**config.mk**
```make
export PLATFORM = asap7
export DESIGN_NAME = dds_par_writer
export DESIGN_NICKNAME = d
export VERILOG_FILES = /design/src/rtl/dds_pkg.sv /design/src/rtl/dds_cmd_fifo.sv /design/src/rtl/dds_par_writer.sv
export SDC_FILE = /design/constraint.sdc
export NUM_CORES = 1
export LEC_CHECK = 0
export BUFFER_PORTS_ARGS = -buffer_cell BUFx3_ASAP7_75t_R
export CAP_MARGIN = 15
export CORE_MARGIN = 3
export CORE_UTILIZATION = 55
export CORNER = BC
export DETAILED_ROUTE_END_ITERATION = 6
export GPL_ROUTABILITY_DRIVEN = 0
export PLACE_DENSITY = 0.83
export SYNTH_ARGS = -nofsm -noshare
export SYNTH_HDL_FRONTEND = slang
export SYNTH_HIERARCHICAL = 1
export SYNTH_MINIMUM_KEEP_SIZE = 0
export SYNTH_SLANG_ARGS = --single-unit
```
**constraint.sdc**
```tcl
# times in ps, capacitances in fF
create_clock -name CLK -period 380 [get_ports CLK]
set_input_delay 57 -clock CLK [delete_from_list [all_inputs] [get_ports CLK]]
set_output_delay 57 -clock CLK [all_outputs]
set_load 0.5 [all_outputs]
```
**src/rtl/dds_pkg.sv**
```systemverilog
// Shared types and default timing for the DDS parallel-port writer.
// Phase lengths are in CLK cycles.
package dds_pkg;

  typedef enum logic [2:0] {
    ST_IDLE,
    ST_MRESET,
    ST_SETUP,
    ST_STROBE,
    ST_HOLD,
    ST_UPDATE
  } state_t;

  localparam int DDS_ADDR_W     = 6;
  localparam int DDS_DATA_W     = 8;
  localparam int DDS_DEPTH      = 16;
  localparam int DDS_T_SETUP    = 2;
  localparam int DDS_T_WR       = 2;
  localparam int DDS_T_HOLD     = 1;
  localparam int DDS_RST_CYCLES = 10;
  localparam int DDS_UD_CYCLES  = 4;

  function automatic int max2(input int a, input int b);
    return (a > b) ? a : b;
  endfunction

  function automatic int cnt_w(input int m);
    return (m > 1) ? $clog2(m) : 1;
  endfunction

endpackage

```
**src/rtl/dds_cmd_fifo.sv**
```systemverilog
// Command FIFO: first-word-fall-through head, registered flags and level.
// Memory is plain flops so the head is valid the cycle after a push.
module dds_cmd_fifo #(
  parameter int DEPTH = 16,
  parameter int W     = 15
) (
  input  logic                     i_clk,
  input  logic                     i_rst,
  input  logic                     i_push,
  input  logic [W-1:0]             i_din,
  input  logic                     i_pop,
  output logic [W-1:0]             o_dout,
  output logic                     o_empty,
  output logic                     o_full,
  output logic [$clog2(DEPTH):0]   o_level
);

  localparam int AW = $clog2(DEPTH);

  logic [W-1:0]  r_mem [DEPTH];
  logic [AW-1:0] r_wp;
  logic [AW-1:0] r_rp;
  logic [AW:0]   r_lvl;
  logic          r_empty;
  logic          r_full;
  logic          w_push;
  logic          w_pop;
  logic [AW:0]   w_lvl_nxt;

  assign w_push    = i_push & ~r_full;
  assign w_pop     = i_pop & ~r_empty;
  assign w_lvl_nxt = r_lvl + {{AW{1'b0}}, w_push}
                           - {{AW{1'b0}}, w_pop};

  always_ff @(posedge i_clk) begin
    if (w_push) r_mem[r_wp] <= i_din;
  end

  always_ff @(posedge i_clk or posedge i_rst) begin
    if (i_rst) begin
      r_wp    <= '0;
      r_rp    <= '0;
      r_lvl   <= '0;
      r_empty <= 1'b1;
      r_full  <= 1'b0;
    end else begin
      if (w_push) r_wp <= r_wp + AW'(1);
      if (w_pop)  r_rp <= r_rp + AW'(1);
      r_lvl   <= w_lvl_nxt;
      r_empty <= (w_lvl_nxt == '0);
      r_full  <= (w_lvl_nxt == (AW+1)'(DEPTH));
    end
  end

  assign o_dout  = r_mem[r_rp];
  assign o_empty = r_empty;
  assign o_full  = r_full;
  assign o_level = r_lvl;

endmodule

```
**src/rtl/dds_par_writer.sv**
```systemverilog
// Parallel-bus writer for a DDS: queues register writes, strobes them out
// with setup/strobe/hold timing, issues IO updates and master resets.
module dds_par_writer
  import dds_pkg::*;
#(
  parameter int ADDR_W     = DDS_ADDR_W,
  parameter int DATA_W     = DDS_DATA_W,
  parameter int DEPTH      = DDS_DEPTH,
  parameter int T_SETUP    = DDS_T_SETUP,
  parameter int T_WR       = DDS_T_WR,
  parameter int T_HOLD     = DDS_T_HOLD,
  parameter int RST_CYCLES = DDS_RST_CYCLES,
  parameter int UD_CYCLES  = DDS_UD_CYCLES
) (
  input  logic                   CLK,
  input  logic                   RST,
  input  logic                   S_VALID,
  output logic                   S_READY,
  input  logic [ADDR_W-1:0]      S_ADDR,
  input  logic [DATA_W-1:0]      S_DATA,
  input  logic                   S_LAST,
  input  logic                   MR_REQ,
  output logic [ADDR_W-1:0]      AOUT,
  output logic [DATA_W-1:0]      DOUT,
  output logic                   WRB,
  output logic                   RESET,
  output logic                   UDCLK,
  output logic                   BUSY,
  output logic                   DONE,
  output logic [$clog2(DEPTH):0] LEVEL
);

  localparam int FW   = ADDR_W + DATA_W + 1;
  localparam int LW   = $clog2(DEPTH) + 1;
  localparam int MAXP = max2(max2(max2(T_SETUP, T_WR),
                                  max2(T_HOLD, RST_CYCLES)),
                             UD_CYCLES);
  localparam int CW   = cnt_w(MAXP);

  state_t            r_state;
  state_t            w_nxt;
  logic [CW-1:0]     r_cnt;
  logic [CW-1:0]     w_len;
  logic              r_pend;
  logic              r_done;
  logic              w_push;
  logic              w_pop;
  logic              w_empty;
  logic              w_full;
  logic              w_end;
  logic              w_more;
  logic              w_ld;
  logic [FW-1:0]     w_head;
  logic              w_hlast;
  logic [ADDR_W-1:0] w_haddr;
  logic [DATA_W-1:0] w_hdata;
  logic [LW-1:0]     w_level;

  dds_cmd_fifo #(
    .DEPTH (DEPTH),
    .W     (FW)
  ) u_fifo (
    .i_clk   (CLK),
    .i_rst   (RST),
    .i_push  (w_push),
    .i_din   ({S_LAST, S_ADDR, S_DATA}),
    .i_pop   (w_pop),
    .o_dout  (w_head),
    .o_empty (w_empty),
    .o_full  (w_full),
    .o_level (w_level)
  );

  assign {w_hlast, w_haddr, w_hdata} = w_head;

  assign S_READY = ~w_full & ~RST;
  assign w_push  = S_VALID & S_READY;
  assign w_end   = (r_cnt == '0);
  assign w_pop   = (r_state == ST_HOLD) & w_end;
  // Entries left once the head pops, counting a same-edge push
  assign w_more  = (w_level > LW'(1)) | w_push;
  assign w_ld    = (w_nxt != r_state);
  assign BUSY    = (r_state != ST_IDLE);
  assign DONE    = r_done;
  assign LEVEL   = w_level;

  always_comb begin
    w_len = '0;
    unique case (w_nxt)
      ST_MRESET: w_len = CW'(RST_CYCLES - 1);
      ST_SETUP:  w_len = CW'(T_SETUP - 1);
      ST_STROBE: w_len = CW'(T_WR - 1);
      ST_HOLD:   w_len = CW'(T_HOLD - 1);
      ST_UPDATE: w_len = CW'(UD_CYCLES - 1);
      default:   w_len = '0;
    endcase
  end

  always_ff @(posedge CLK or posedge RST) begin
    if (RST) begin
      r_state <= ST_IDLE;
      r_cnt   <= '0;
      r_pend  <= 1'b0;
      r_done  <= 1'b0;
    end else begin
      r_state <= w_nxt;
      if (w_ld)        r_cnt <= w_len;
      else if (!w_end) r_cnt <= r_cnt - CW'(1);
      r_pend <= MR_REQ |
                (r_pend & ~(w_ld & (w_nxt == ST_MRESET)));
      r_done <= (r_state == ST_UPDATE) & w_end;
    end
  end

  always_comb begin
    w_nxt = r_state;
    unique case (r_state)
      ST_IDLE: begin
        if (r_pend)        w_nxt = ST_MRESET;
        else if (!w_empty) w_nxt = ST_SETUP;
      end
      ST_MRESET: if (w_end) w_nxt = ST_IDLE;
      ST_SETUP:  if (w_end) w_nxt = ST_STROBE;
      ST_STROBE: if (w_end) w_nxt = ST_HOLD;
      ST_HOLD: begin
        if (w_end) begin
          if (w_hlast)     w_nxt = ST_UPDATE;
          else if (r_pend) w_nxt = ST_MRESET;
          else if (w_more) w_nxt = ST_SETUP;
          else             w_nxt = ST_IDLE;
        end
      end
      ST_UPDATE: if (w_end) w_nxt = ST_IDLE;
      default:   w_nxt = ST_IDLE;
    endcase
  end

  always_comb begin
    AOUT  = '0;
    DOUT  = '0;
    WRB   = 1'b1;
    RESET = 1'b0;
    UDCLK = 1'b0;
    unique case (r_state)
      ST_SETUP, ST_HOLD: begin
        AOUT = w_haddr;
        DOUT = w_hdata;
      end
      ST_STROBE: begin
        AOUT = w_haddr;
        DOUT = w_hdata;
        WRB  = 1'b0;
      end
      ST_MRESET: RESET = 1'b1;
      ST_UPDATE: UDCLK = 1'b1;
      default: ;
    endcase
  end

endmodule

```
; Word level (Yosys, flattened, before mapping)
; Memory sizes are Yosys's and may differ from the RTL's.
; Index checks and enable logic that the tools add are counted.
[word_totals]
elab_cells = 69
inputBits = 19
n_memories = 1
register_bits = 24
latch_bits = 0
ramBits = 240
out_inout_bits = 25
rom_bits = 0
[op_classes]
n_shift = 0
n_reduce_logical = 7
eq_ne = 12
mul = 0
addsub = 5
magnitude_cmp = 1
div_mod_pow = 0
muxes = 20
bitwise = 14
[memory_table]
columns = memory, words, width, rd, rd_clocked_by_memory_dff, wr, line_no
row1 = u_fifo.r_mem, 16, 15, 1, 0, 1, dds_cmd_fifo.sv:20  ; logic [W-1:0] r_mem [DEPTH];
[ops]
columns = op, count
row1 = 3-bit two-way mux, 7
row2 = 3-bit case mux with 5 select lines, 1
row3 = "3-bit by 2-bit == test with 1-bit output, second input constant", 4
row4 = 4-bit case mux with 3 select lines, 1
row5 = "3-bit == test, second input constant", 3
row6 = "4-bit by 1-bit adder with 4-bit output, second input constant", 2
row7 = 1-bit bitwise AND, 8
row8 = 4-bit two-way mux, 2
row9 = 8-bit two-way mux, 1
row10 = "3-bit by 1-bit == test with 1-bit output, second input constant", 2
row11 = 6-bit two-way mux, 1
row12 = 5-bit by 1-bit adder with 5-bit output, 1
row13 = "5-bit == test, second input constant", 1
row14 = "5-bit by 1-bit > comparator with 1-bit output, second input constant", 1
row15 = 5-bit logical NOT, 1
row16 = 1-bit two-way mux, 5
row17 = 5-bit by 1-bit subtractor with 5-bit output, 1
row18 = 4-bit logical NOT, 1
row19 = 2-bit two-way mux, 2
row20 = 1-bit inverter, 4
row21 = 2-bit OR reduction, 2
row22 = "4-bit by 1-bit subtractor with 4-bit output, second input constant", 1
row23 = 3-bit logical NOT, 1
row24 = 3-bit inequality test, 1
row25 = other kinds (4), 5

; Logic depth before layout (Yosys ltp)
; Gate-level depths: netlist (run 1).
[depth]
word_depth = 14
mapped_depth = 14
depth_no_buf = 13

; By module
; Netlist (run 1), hierarchy kept.
[by_module_without_submodules]
columns = mod, seq_area_each_um2, area_per_inst_um2, cells_per_inst, n_inst
row1 = dds_cmd_fifo, 75.670, 174.596, 1352, 1
row2 = dds_par_writer, 3.412, 11.212, 94, 1

; Worst setup path before layout (run 1)
; No wires, ideal clock.
[synth_path]
path_type = register to register
from = register r_cnt[2]
to = register u_fifo.r_full, in the netlist u_fifo/o_full
setup_time_ps = 14.8
arrival_ps = 285.7
period_less_slack_ps = 300.6
required_ps = 365.2
path_slack_ps = 79.4
path_stages_with_launch = 14
n_path_buf = 1
cell_sequence = DFFASRHQNx1 -> AND4x2 -> BUFx6f -> AND3x1 -> NAND2x1 -> XNOR2x2 -> NAND2x1 -> FAx1 -> INVx1 -> OR4x1 -> AND2x2 -> XNOR2x1 -> INVx1 -> AND3x1
[synth_between]
elab_chain_len = 5
[synth_lines]
columns = item, line_no
row1 = "start, declared", dds_par_writer.sv:42  ; logic [CW-1:0] r_cnt;
row2 = "start signal, assigned", dds_par_writer.sv:107  ; if (w_ld) r_cnt <= w_len;
row3 = "start signal, assigned", dds_par_writer.sv:108  ; else if (!w_end) r_cnt <= r_cnt - CW'(1);
row4 = 4-bit logical NOT, dds_par_writer.sv:78  ; assign w_end = (r_cnt == '0);
row5 = 1-bit bitwise AND, dds_par_writer.sv:79  ; assign w_pop = (r_state == ST_HOLD) & w_end;
row6 = via w_pop, dds_par_writer.sv:47  ; logic w_pop;
row7 = 1-bit bitwise AND, dds_cmd_fifo.sv:31  ; assign w_pop = i_pop & ~r_empty;
row8 = 5-bit by 1-bit subtractor with 5-bit output, dds_cmd_fifo.sv:33  ; - {{AW{1'b0}}, w_pop};
row9 = via u_fifo.w_lvl_nxt[4], dds_cmd_fifo.sv:28  ; logic [AW:0] w_lvl_nxt;
row10 = 5-bit == test, dds_cmd_fifo.sv:51  ; r_full <= (w_lvl_nxt == (AW+1)'(DEPTH));
row11 = "end signal, assigned", dds_cmd_fifo.sv:51
row12 = "end, declared", dds_cmd_fifo.sv:25  ; logic r_full;
; The timed path passes the listed nets, and every way through them passes these cells.
; A chain may end at the register's enable or synchronous reset.

; Worst setup path after layout (run 1)
[layout_path]
from = register u_fifo.r_rp[0]
to = output AOUT[4]
[layout_between]
elab_chain_len = 2
[layout_lines]
columns = item, line_no
row1 = "start, declared", dds_cmd_fifo.sv:22  ; logic [AW-1:0] r_rp;
row2 = "start signal, assigned", dds_cmd_fifo.sv:48  ; if (w_pop) r_rp <= r_rp + AW'(1);
row3 = memory 16 x 15 bit, --
row4 = via w_head[12], dds_par_writer.sv:53  ; logic [FW-1:0] w_head;
row5 = 6-bit two-way mux, dds_par_writer.sv:144  ; unique case (r_state)
row6 = "end, declared", dds_par_writer.sv:23  ; output logic [ADDR_W-1:0] AOUT,
; The timed path passes the listed nets, and every way through them passes these cells.

==> results of run 1 <==
-- cells in the mapped netlist --
master and instances:
AND2x2 27, AND2x4 3, AND3x1 15, AND3x2 10, AND3x4 2, AND4x1 2, AND4x2 4, AND5x2 2
AO211x2 1, AO21x1 157, AO21x2 15, AO22x2 1, AO32x1 1, AOI21x1 2, AOI221x1 1, BUFx2 78
BUFx3 15, BUFx4f 7, BUFx6f 22, DFFASRHQNx1 24, DFFHQNx1 240, FAx1 1, INVx1 148, INVx2 1
INVx3 3, NAND2x1 209, NOR2x1 126, NOR2x2 1, NOR3x1 1, OA211x2 122, OA21x2 123, OA33x2 15
OAI21x1 7, OAI22x1 1, OR2x2 3, OR3x1 23, OR3x2 2, OR3x4 1, OR4x1 17, TIEHIx1 2
XNOR2x1 1, XNOR2x2 9, XOR2x2 1
-- critical path, delay by kind of cell (launching register included) --
family	cells	cell delay, ps
simple gates	4	66
buf+inv	3	66
compound gates	1	26
flops	1	46
-- cells in the final DEF (no fill, tap or decap), types with 2 or more instances in the layout --
cell and count:
OR2x2 3, BUFx4 4, BUFx4f 10, OR3x2 2, AND3x2 10, OA21x2 123, NOR2x1 126, INVx3 3
AND2x2 27, NAND2x1 206, OR3x1 23, BUFx8 29, DFFASRHQNx1 24, AOI21x1 2, AND5x2 2, BUFx3 57
AO21x2 15, XNOR2x2 9, OR4x1 17, OAI21x1 7, BUFx16f 2, NAND2x2 3, AND2x4 3, AND3x1 15
BUFx2 9, AND4x2 4, OA33x2 15, INVx1 147, AND4x1 2, OA211x2 122, DFFHQNx1 240, AO21x1 157
BUFx6f 3, INVx2 2, BUFx12 4, AND3x4 2, TIEHIx1 24
-- timing repair --
item	4_1_cts	5_1_grt
endpoints found under the setup margin	0	14
setup buffers	0	1
hold endpoints to repair	10	1
hold buffers	2	1
gates resized for setup	0	8
-- report_power, final --
group / internal (mW) / switching [mW]
clock network: 0.522 / 0.377
registers: 1.96 / 0.404
logic: 1.33 / 0.930
total: 3.81 / 1.71
-- sequential cells by signal, summed over array words and instances, names as in the netlist, 3 cells and up --
signal / flops
u_fifo/o_level: 5
u_fifo/r_mem: 240
u_fifo/r_rp: 4
u_fifo/r_wp: 4
r_cnt: 4
r_state: 3
-- worst paths after layout --
kind / startpoint / to / slack (ps) / cells past startpoint
setup reg to reg: r_cnt[2] / u_fifo/o_full / 53 / 12
setup / recovery: u_fifo/r_rp[0] / AOUT[4] / 2 / 8
max in group asynchronous: RST / u_fifo/o_empty / 321 / 3
hold / removal: RST / r_state[2] / 5 / 3
min in group CLK: S_DATA[4] / u_fifo/r_mem[11][4] / 8 / 2
hold reg to reg: r_pend / r_pend / 45 / 1
-- final cells by class --
| type | count | area (um^2) | share of cell area |
|---|---|---|---|
| clock buffer | 53 | 7.96 | 0.0409 |
| clock inverter | 1 | 0.117 | 0.000599 |
| inverter | 152 | 6.77 | 0.0347 |
| multi-input combinational | 906 | 89.0 | 0.457 |
| sequential | 264 | 79.1 | 0.406 |
| tap | 134 | 3.91 | 0.0201 |
| tie | 24 | 1.05 | 0.00539 |
| timing repair buffer | 67 | 6.90 | 0.0354 |
-- cell families (layout without fill, tap and decap cells) --
group                      Yosys count  count (layout)  synth area share
other                                2              24          0.000471
xor gates and xnor gates            11              11           0.00957
buffers and inverters              274             273            0.0957
AOI/OAI and AO/OA                  446             446             0.248
adders and majority gates            1               1           0.00110
DFF                                264             264             0.426
and+or+nand+nor                    448             448             0.219
-- routing by layer --
layer	up-vias	wire length, um	global-route usage
M5	2	100	0.0134
M7	-	0	0
M6	0	1	0
M3	769	1800	0.149
M2	6676	1370	0.165
M4	86	433	0.0192
M1	4778	-	-
==> reports/metrics.yaml, run 1 <==
timing:
  tightest_slew_ps: 133
  rsz0062_at_grt: "no"
  maxSlewViolCount: 0
  layout_setup_ws_ps: 2.35
  min_period_ps: 378
  slew_headroom: 0.583
  finalCritPeriodShare: 0.994
  fin_skew_ps: 4.74
  finalHoldViolCount: 0
  setup_viol: 0
  fin_tns_setup_ps: 0
  timing.fmax_mhz: 2650
  fin_hold_ws_ps: 5.09
critical_path:
  arrival_ps: 321
  worst_setup_path_end_kind: "output port"
  worstPathRequired_ps: 323
  path_cells: "BUFx6f > BUFx16f > NAND2x1 > OA211x2 > OR4x1 > AND3x1 > AND2x2 > BUFx3"
  crit_type: "reg2out"
  worst_setup_path_start_kind: "register"
  critPathMaxStageDelay_ps: 46
  worstPathMaxFanout: 41
  cpMaxStageDelayCell: "DFFASRHQNx1"
grt:
  grt_max_degree: 153
  track_usage: 0.0719
  grt_pass1_wl_um: 5690
  grt_remaining_overflow: 0
  first_global_vias: 11000
power:
  ir_drop_v: 0.00644
  power_mw: 5.52
  p_per_area_nw_per_um2: 28400
  p_leak_nw: 122
final_layout:
  layout.cells.non_filler: 1601
  nNetsFinal: 1465
  fill_cells: 1610
  syn_to_final_growth_pct: 4.85
  final_area_um2: 195
  drive_above_1_share: 0.321
  fin_util: 0.588
  n_antenna_cell: 0
placed_design:
  placedCellCount: 1541
  portBuffers: 43
  dpl_cell_area_um2: 186
  place_hpwl_um: 2300
  post-place-ws_ps: 61.9
die:
  fp.dieArea_um2: 594
  fp.coreArea_um2: 331
  row_count: 67
  start_util: 0.561
  ios: 44
  dieHeight_um: 24.4
  die_w_um: 24.4
synth:
  synth_cell_types: 43
  syn-cell-area_um2: 186
  ys_seq_elements: 264
  synthCells: 1446
  synth.largest_area_cell: "DFFHQNx1"
  postSynthAreaPerCell_um2: 0.128
  yosysWarnings: 33
  yosysSeqAreaShare: 0.426
  netlist_top_cells_area: "DFFHQNx1 38%, NAND2x1 9.8%, OA211x2 7.7%, AO21x1 7.4%, OA21x2 6.8%"
  yosysTopAreaCellShare: 0.377
clock_network:
  htree_num_levels: 1
  clkTransAtPathRegs_ps: 13
  cts_tree: "done"
  cts_buffer_depth: 3
  root_buffer: "BUFx4"
  clk_latency_ps: 75
  clock-sinks: 264
  cts_buffers: 30
job:
  maxCapViolCount: 0
drt:
  ant_nets: 0
  avgRoutedWirePerCell_um: 2.31
  initialDrtViolationCount: 325
  wirelength_um: 3700
  drc: 0
  drt-pass1-iter-count: 4
  vias_per_cell: 7.69
  vias: 12300
worst_hold_path:
  holdCritPathClass: "in2async"
outcome:
  status: "complete, no violations"
No activity file was read; power rests on OpenSTA's default activity.
==> run 2: changes to the inputs <==
--- a/config.mk
+++ b/config.mk
@@ -5,6 +5,7 @@
 export SDC_FILE = /design/constraint.sdc
 export NUM_CORES = 1
 export LEC_CHECK = 0
+export ABC_AREA = 1
 export BUFFER_PORTS_ARGS = -buffer_cell BUFx3_ASAP7_75t_R
 export CAP_MARGIN = 15
 export CORE_MARGIN = 3
==> reports/metrics.yaml, run 2 <==
outcome:
  status: "finished with violations"
  violations: "setup timing"
drt:
  wl_m2_um: 1480
  ant_nets: 0
  wl_m4_um: 399
  avgRoutedWirePerCell_um: 2.28
  vias_per_cell: 7.42
  vias: 12600
  wl_m3_um: 1930
  drt-pass1-iter-count: 3
  wirelength_um: 3870
  drc: 0
  initialDrtViolationCount: 147
critical_path:
  r2r-end: "r_cnt[3]"
  crit_type: "reg2out"
  reg2reg_slack_ps: 49
  reg2reg_depth: 17
  arrival_ps: 324
  worstPathRequired_ps: 323
  r2r-start: "u_fifo/r_rp[0]"
  worstPathMaxFanout: 76
  worst_setup_path_start_kind: "register"
  worst_setup_path_end_kind: "output port"
timing:
  tightest_slew_ps: 151
  layout_setup_ws_ps: -0.799
  setup_viol: 3
  finalCritPeriodShare: 1.00
  finalHoldViolCount: 0
  timing.fmax_mhz: 2630
  fin_skew_ps: 5.62
  min_period_ps: 381
  maxSlewViolCount: 0
  fin_hold_ws_ps: 3.74
  slew_headroom: 0.528
die:
  ios: 44
  dieHeight_um: 24.9
  row_count: 68
  fp.dieArea_um2: 618
  die_w_um: 24.9
  start_util: 0.567
  fp.coreArea_um2: 345
clock_network:
  root_buffer: "BUFx4"
  clk_latency_ps: 75
  cts_tree: "done"
  htree_num_levels: 1
  cts_buffer_depth: 3
  clock-sinks: 264
  cts_buffers: 29
  clkTransAtPathRegs_ps: 13
final_layout:
  final_area_um2: 206
  n_antenna_cell: 0
  layout.cells.non_filler: 1697
  drive_above_1_share: 0.306
  mostFrequentLayoutCell: "NAND2x1"
  mostFrequentLayoutCells: "340 x NAND2x1, 262 x OA21x2, 240 x DFFHQNx1"
  largest_register_ffs: 240
  top_register: "u_fifo/r_mem"
  nNetsFinal: 1560
  syn_to_final_growth_pct: 5.33
power:
  p_per_area_nw_per_um2: 24400
  p_leak_nw: 137
  ir_drop_v: 0.00506
synth:
  syn-cell-area_um2: 196
  ys_top_cells_by_count: "340 x NAND2x1, 262 x OA21x2, 240 x DFFHQNx1"
  yosysWarnings: 33
  synth.largest_area_cell: "DFFHQNx1"
  yosysTopAreaCellShare: 0.358
  synth_cell_types: 33
  postSynthAreaPerCell_um2: 0.128
  yosysSeqAreaShare: 0.404
  ys.flop_type: "DFFHQNx1"
  ys_seq_elements: 264
  synthArstFlopShare: 0.0909
  synth.most_common_cell: "NAND2x1"
  synthCells: 1530
  netlist_top_cells_area: "DFFHQNx1 36%, NAND2x1 15%, OA21x2 14%, AO21x1 8.5%, DFFASRHQNx1 4.6%"
worst_hold_path:
  min_to: "r_pend"
  holdCritPathClass: "in2reg"
  min-delay-start: "MR_REQ"
  min_delay_path_depth: 4
grt:
  track_usage: 0.0728
  grt_pass1_wl_um: 5960
  grt_max_degree: 152
  first_global_vias: 11300
  grt_remaining_overflow: 0
placed_design:
  place_hpwl_um: 2320
  placedCellCount: 1641
  portBuffers: 43
  post-place-ws_ps: 55.4
  dpl_cell_area_um2: 197
job:
  maxCapViolCount: 0
run 2: worst max path at each step:
stage	startpoint	to	cells after the start
after CTS	u_fifo/r_rp[0]	DOUT[4]	10
after global placement	r_state[0]	u_fifo/o_empty	15
after floorplan	r_cnt[0]	u_fifo/o_empty	15
final	u_fifo/r_rp[0]	AOUT[3]	9
after global routing	u_fifo/r_rp[0]	DOUT[1]	9
after detailed placement	r_state[0]	u_fifo/o_empty	15
run 2: metal layers:
layer | part of all wire | GRT usage | vias up
M1 | - | - | 4928
M2 | 0.38 | 0.168 | 6916
M3 | 0.50 | 0.155 | 662
M4 | 0.10 | 0.0168 | 78
M5 | 0.016 | 0.00934 | 0
M6 | 0 | 0 | 0
M7 | 0 | 0 | -
run 2: area by class of cell:
type / count / area, um^2
Tap cell: 136 / 3.97
Clock buffer: 49 / 7.60
Inverter: 114 / 5.50
Multi-Input combinational cell: 1034 / 101
Tie cell: 24 / 1.05
Fill cell: 1704 / 139
Clock inverter: 3 / 0.219
Timing Repair Buffer: 73 / 7.44
Sequential cell: 264 / 79.1
run 2: per-stage QoR:
step                setup TNS [ps]   util  power, mW
floorplan                        0      -       3.98
global placement                 0  0.572       4.13
detailed placement               0  0.572       4.16
CTS                              0  0.595       5.01
global route                  -124  0.597       5.18
finish                       -1.52  0.597       5.02
run 2: power breakdown:
part           total, mW  internal [mW]  leakage [nW]  switching (mW)
registers           2.19           1.87          36.0           0.320
logic               1.96           1.06          94.0           0.904
clock network      0.878          0.506          6.62           0.372
run 2: kinds of logic after synthesis:
| kind of cell | after synthesis | share of synthesized area |
|---|---|---|
| AO/OA/AOI/OAI | 536 | 0.272 |
| AND/OR/NAND/NOR | 487 | 0.234 |
| flip-flops | 264 | 0.404 |
| buffers and inverters | 230 | 0.0797 |
| XOR/XNOR | 10 | 0.00820 |
| other | 2 | 0.000447 |
| adder cells (fa/ha/maj) | 1 | 0.00104 |
run 2: what timing repair did:
action,CTS,global route
setup buffers,0,1
resized for setup,0,9
hold buffers,2,0
endpoints found under the setup margin,0,10
endpoints found under the hold margin,10,0
run 2: worst max-delay path: stages, from the launching register on:
cell and delay (ps):
DFFASRHQNx1 57, BUFx24 30, OA21x2 40, AOI21x1 11, AOI21x1 13, NAND2x1 12
NAND2x1 7, INVx1 7, NOR2x1 9, BUFx3 16
==> run 3: changes to the inputs <==
==> constraint.sdc (replaced) <==
# times in ps, capacitances in fF
create_clock -name CLK -period 380 [get_ports CLK]
set_input_delay 19 -clock CLK [delete_from_list [all_inputs] [get_ports CLK]]
set_output_delay 19 -clock CLK [all_outputs]
set_load 0.5 [all_outputs]
==> reports/metrics.yaml, run 3 (synthesis results as in run 2) <==
outcome:
  status: "complete, no violations"
placed_design:
  post-place-ws_ps: 54.3
  dpl_cell_area_um2: 197
  place_hpwl_um: 2330
  portBuffers: 43
clock_network:
  htree_num_levels: 1
  clk_latency_ps: 75
  cts_tree: "done"
  clkTransAtPathRegs_ps: 13
  cts_buffer_depth: 3
  cts_buffers: 30
  clock-sinks: 264
  root_buffer: "BUFx4"
final_layout:
  n_antenna_cell: 0
  drive_above_1_share: 0.334
  mostFrequentLayoutCell: "NAND2x1"
  fin_util: 0.609
  final_area_um2: 210
  nNetsFinal: 1626
  largest_register_ffs: 240
  mostFrequentLayoutCells: "340 x NAND2x1, 262 x OA21x2, 240 x DFFHQNx1"
  top_register: "u_fifo/r_mem"
  syn_to_final_growth_pct: 7.34
critical_path:
  cpMaxStageDelayCell: "DFFASRHQNx1"
  worstPathMaxFanout: 101
  critPathMaxStageDelay_ps: 48
  arrival_ps: 359
  cp-startpoint: "u_fifo/r_rp[0]"
  path_cells: "BUFx6f > BUFx12f > AND2x2 > OA21x2 > AOI21x1 > NAND2x1 > NAND2x1 > INVx1 > NOR2x1 > BUFx3"
  crit_top_cell: "NAND2x1"
  worst_setup_path_end_kind: "output port"
  reg2reg_slack_ps: 38
  worstPathRequired_ps: 361
  r2r-start: "u_fifo/r_rp[0]"
  cp_top_family: "buffers and inverters"
  cp_num_buf_inv: 4
  crit_type: "reg2out"
  worst_setup_path_start_kind: "register"
timing:
  fin_hold_ws_ps: 3.18
  setup_viol: 0
  min_period_ps: 378
  finalHoldViolCount: 0
  tightest_slew_ps: 229
  rsz0062_at_grt: "no"
  fin_skew_ps: 5.59
  slew_headroom: 0.284
  finalCritPeriodShare: 0.994
  layout_setup_ws_ps: 2.18
  fin_tns_setup_ps: 0
  timing.fmax_mhz: 2650
  maxSlewViolCount: 0
grt:
  grt_max_degree: 102
  grt_pass1_wl_um: 6140
  grt_remaining_overflow: 0
  track_usage: 0.0742
  first_global_vias: 11900
drt:
  avgRoutedWirePerCell_um: 2.19
  initialDrtViolationCount: 163
  vias_per_cell: 7.29
  drc: 0
  drt-pass1-iter-count: 4
  wl_m3_um: 1990
  vias: 12800
  wirelength_um: 3870
  ant_nets: 0
  wl_m2_um: 1430
  wl_m4_um: 397
die:
  fp.coreArea_um2: 345
  start_util: 0.567
  die_w_um: 24.9
  row_count: 68
  dieHeight_um: 24.9
  fp.dieArea_um2: 618
  ios: 44
power:
  p_per_area_nw_per_um2: 24100
  p_leak_nw: 138
  ir_drop_v: 0.00543
job:
  maxCapViolCount: 0
worst_hold_path:
  min-delay-start: "S_ADDR[5]"
  holdCritPathClass: "in2reg"
[run 3: metrics by stage]
stage,std cells,power [mW]
after detailed placement,1641,4.16
after CTS,1763,5.06
after global routing,1763,5.21
final,1763,5.06
after global placement,1641,4.12
after floorplan,1552,3.98
[run 3: report_power, final]
part	switching (mW)	internal, mW	total (mW)
sequential	0.317	1.87	2.18
combinational	0.915	1.07	1.99
clock	0.379	0.508	0.887
[run 3: cell type report]
| type | instances | area [um^2] |
|---|---|---|
| Clock buffer | 50 | 7.68 |
| Clock inverter | 3 | 0.219 |
| Fill cell | 1673 | 135 |
| Inverter | 114 | 5.48 |
| Multi-Input combinational cell | 1034 | 101 |
| Sequential cell | 264 | 79.1 |
| Tap cell | 136 | 3.97 |
| Tie cell | 24 | 1.05 |
| Timing Repair Buffer | 138 | 11.6 |
[run 3: path summary, 6_finish.rpt]
kind	endpoint	cells past startpoint
worst min-delay path	u_fifo/r_mem[11][13]	4
worst max register to register	r_pend	16
max in group asynchronous	u_fifo/o_empty	6
worst min register to register	u_fifo/r_mem[14][9]	2
min in group asynchronous	r_state[1]	7
worst max-delay path	AOUT[0]	10
[run 3: worst register-to-register path, delay by kind of cell (launching register included)]
| family | cells | stage delay [ps] |
|---|---|---|
| and+or+nand+nor | 8 | 158 |
| buffers and inverters | 4 | 66 |
| AOI/OAI and AO/OA | 4 | 56 |
| DFF | 1 | 48 |
[run 3: what timing repair did]
| action | 4_1_cts | 5_1_grt |
|---|---|---|
| resized for setup | 0 | 6 |
| hold endpoints to repair | 266 | 0 |
| hold buffers | 69 | 0 |
| endpoints found under the setup margin | 0 | 8 |
| setup buffers | 0 | 0 |
[run 3: metal layers]
| layer | GRT usage | share of wire |
|---|---|---|
| M2 | 0.170 | 0.37 |
| M3 | 0.161 | 0.51 |
| M4 | 0.0154 | 0.10 |
| M5 | 0.00876 | 0.015 |
| M6 | 0 | 0 |
| M7 | 0 | 0 |
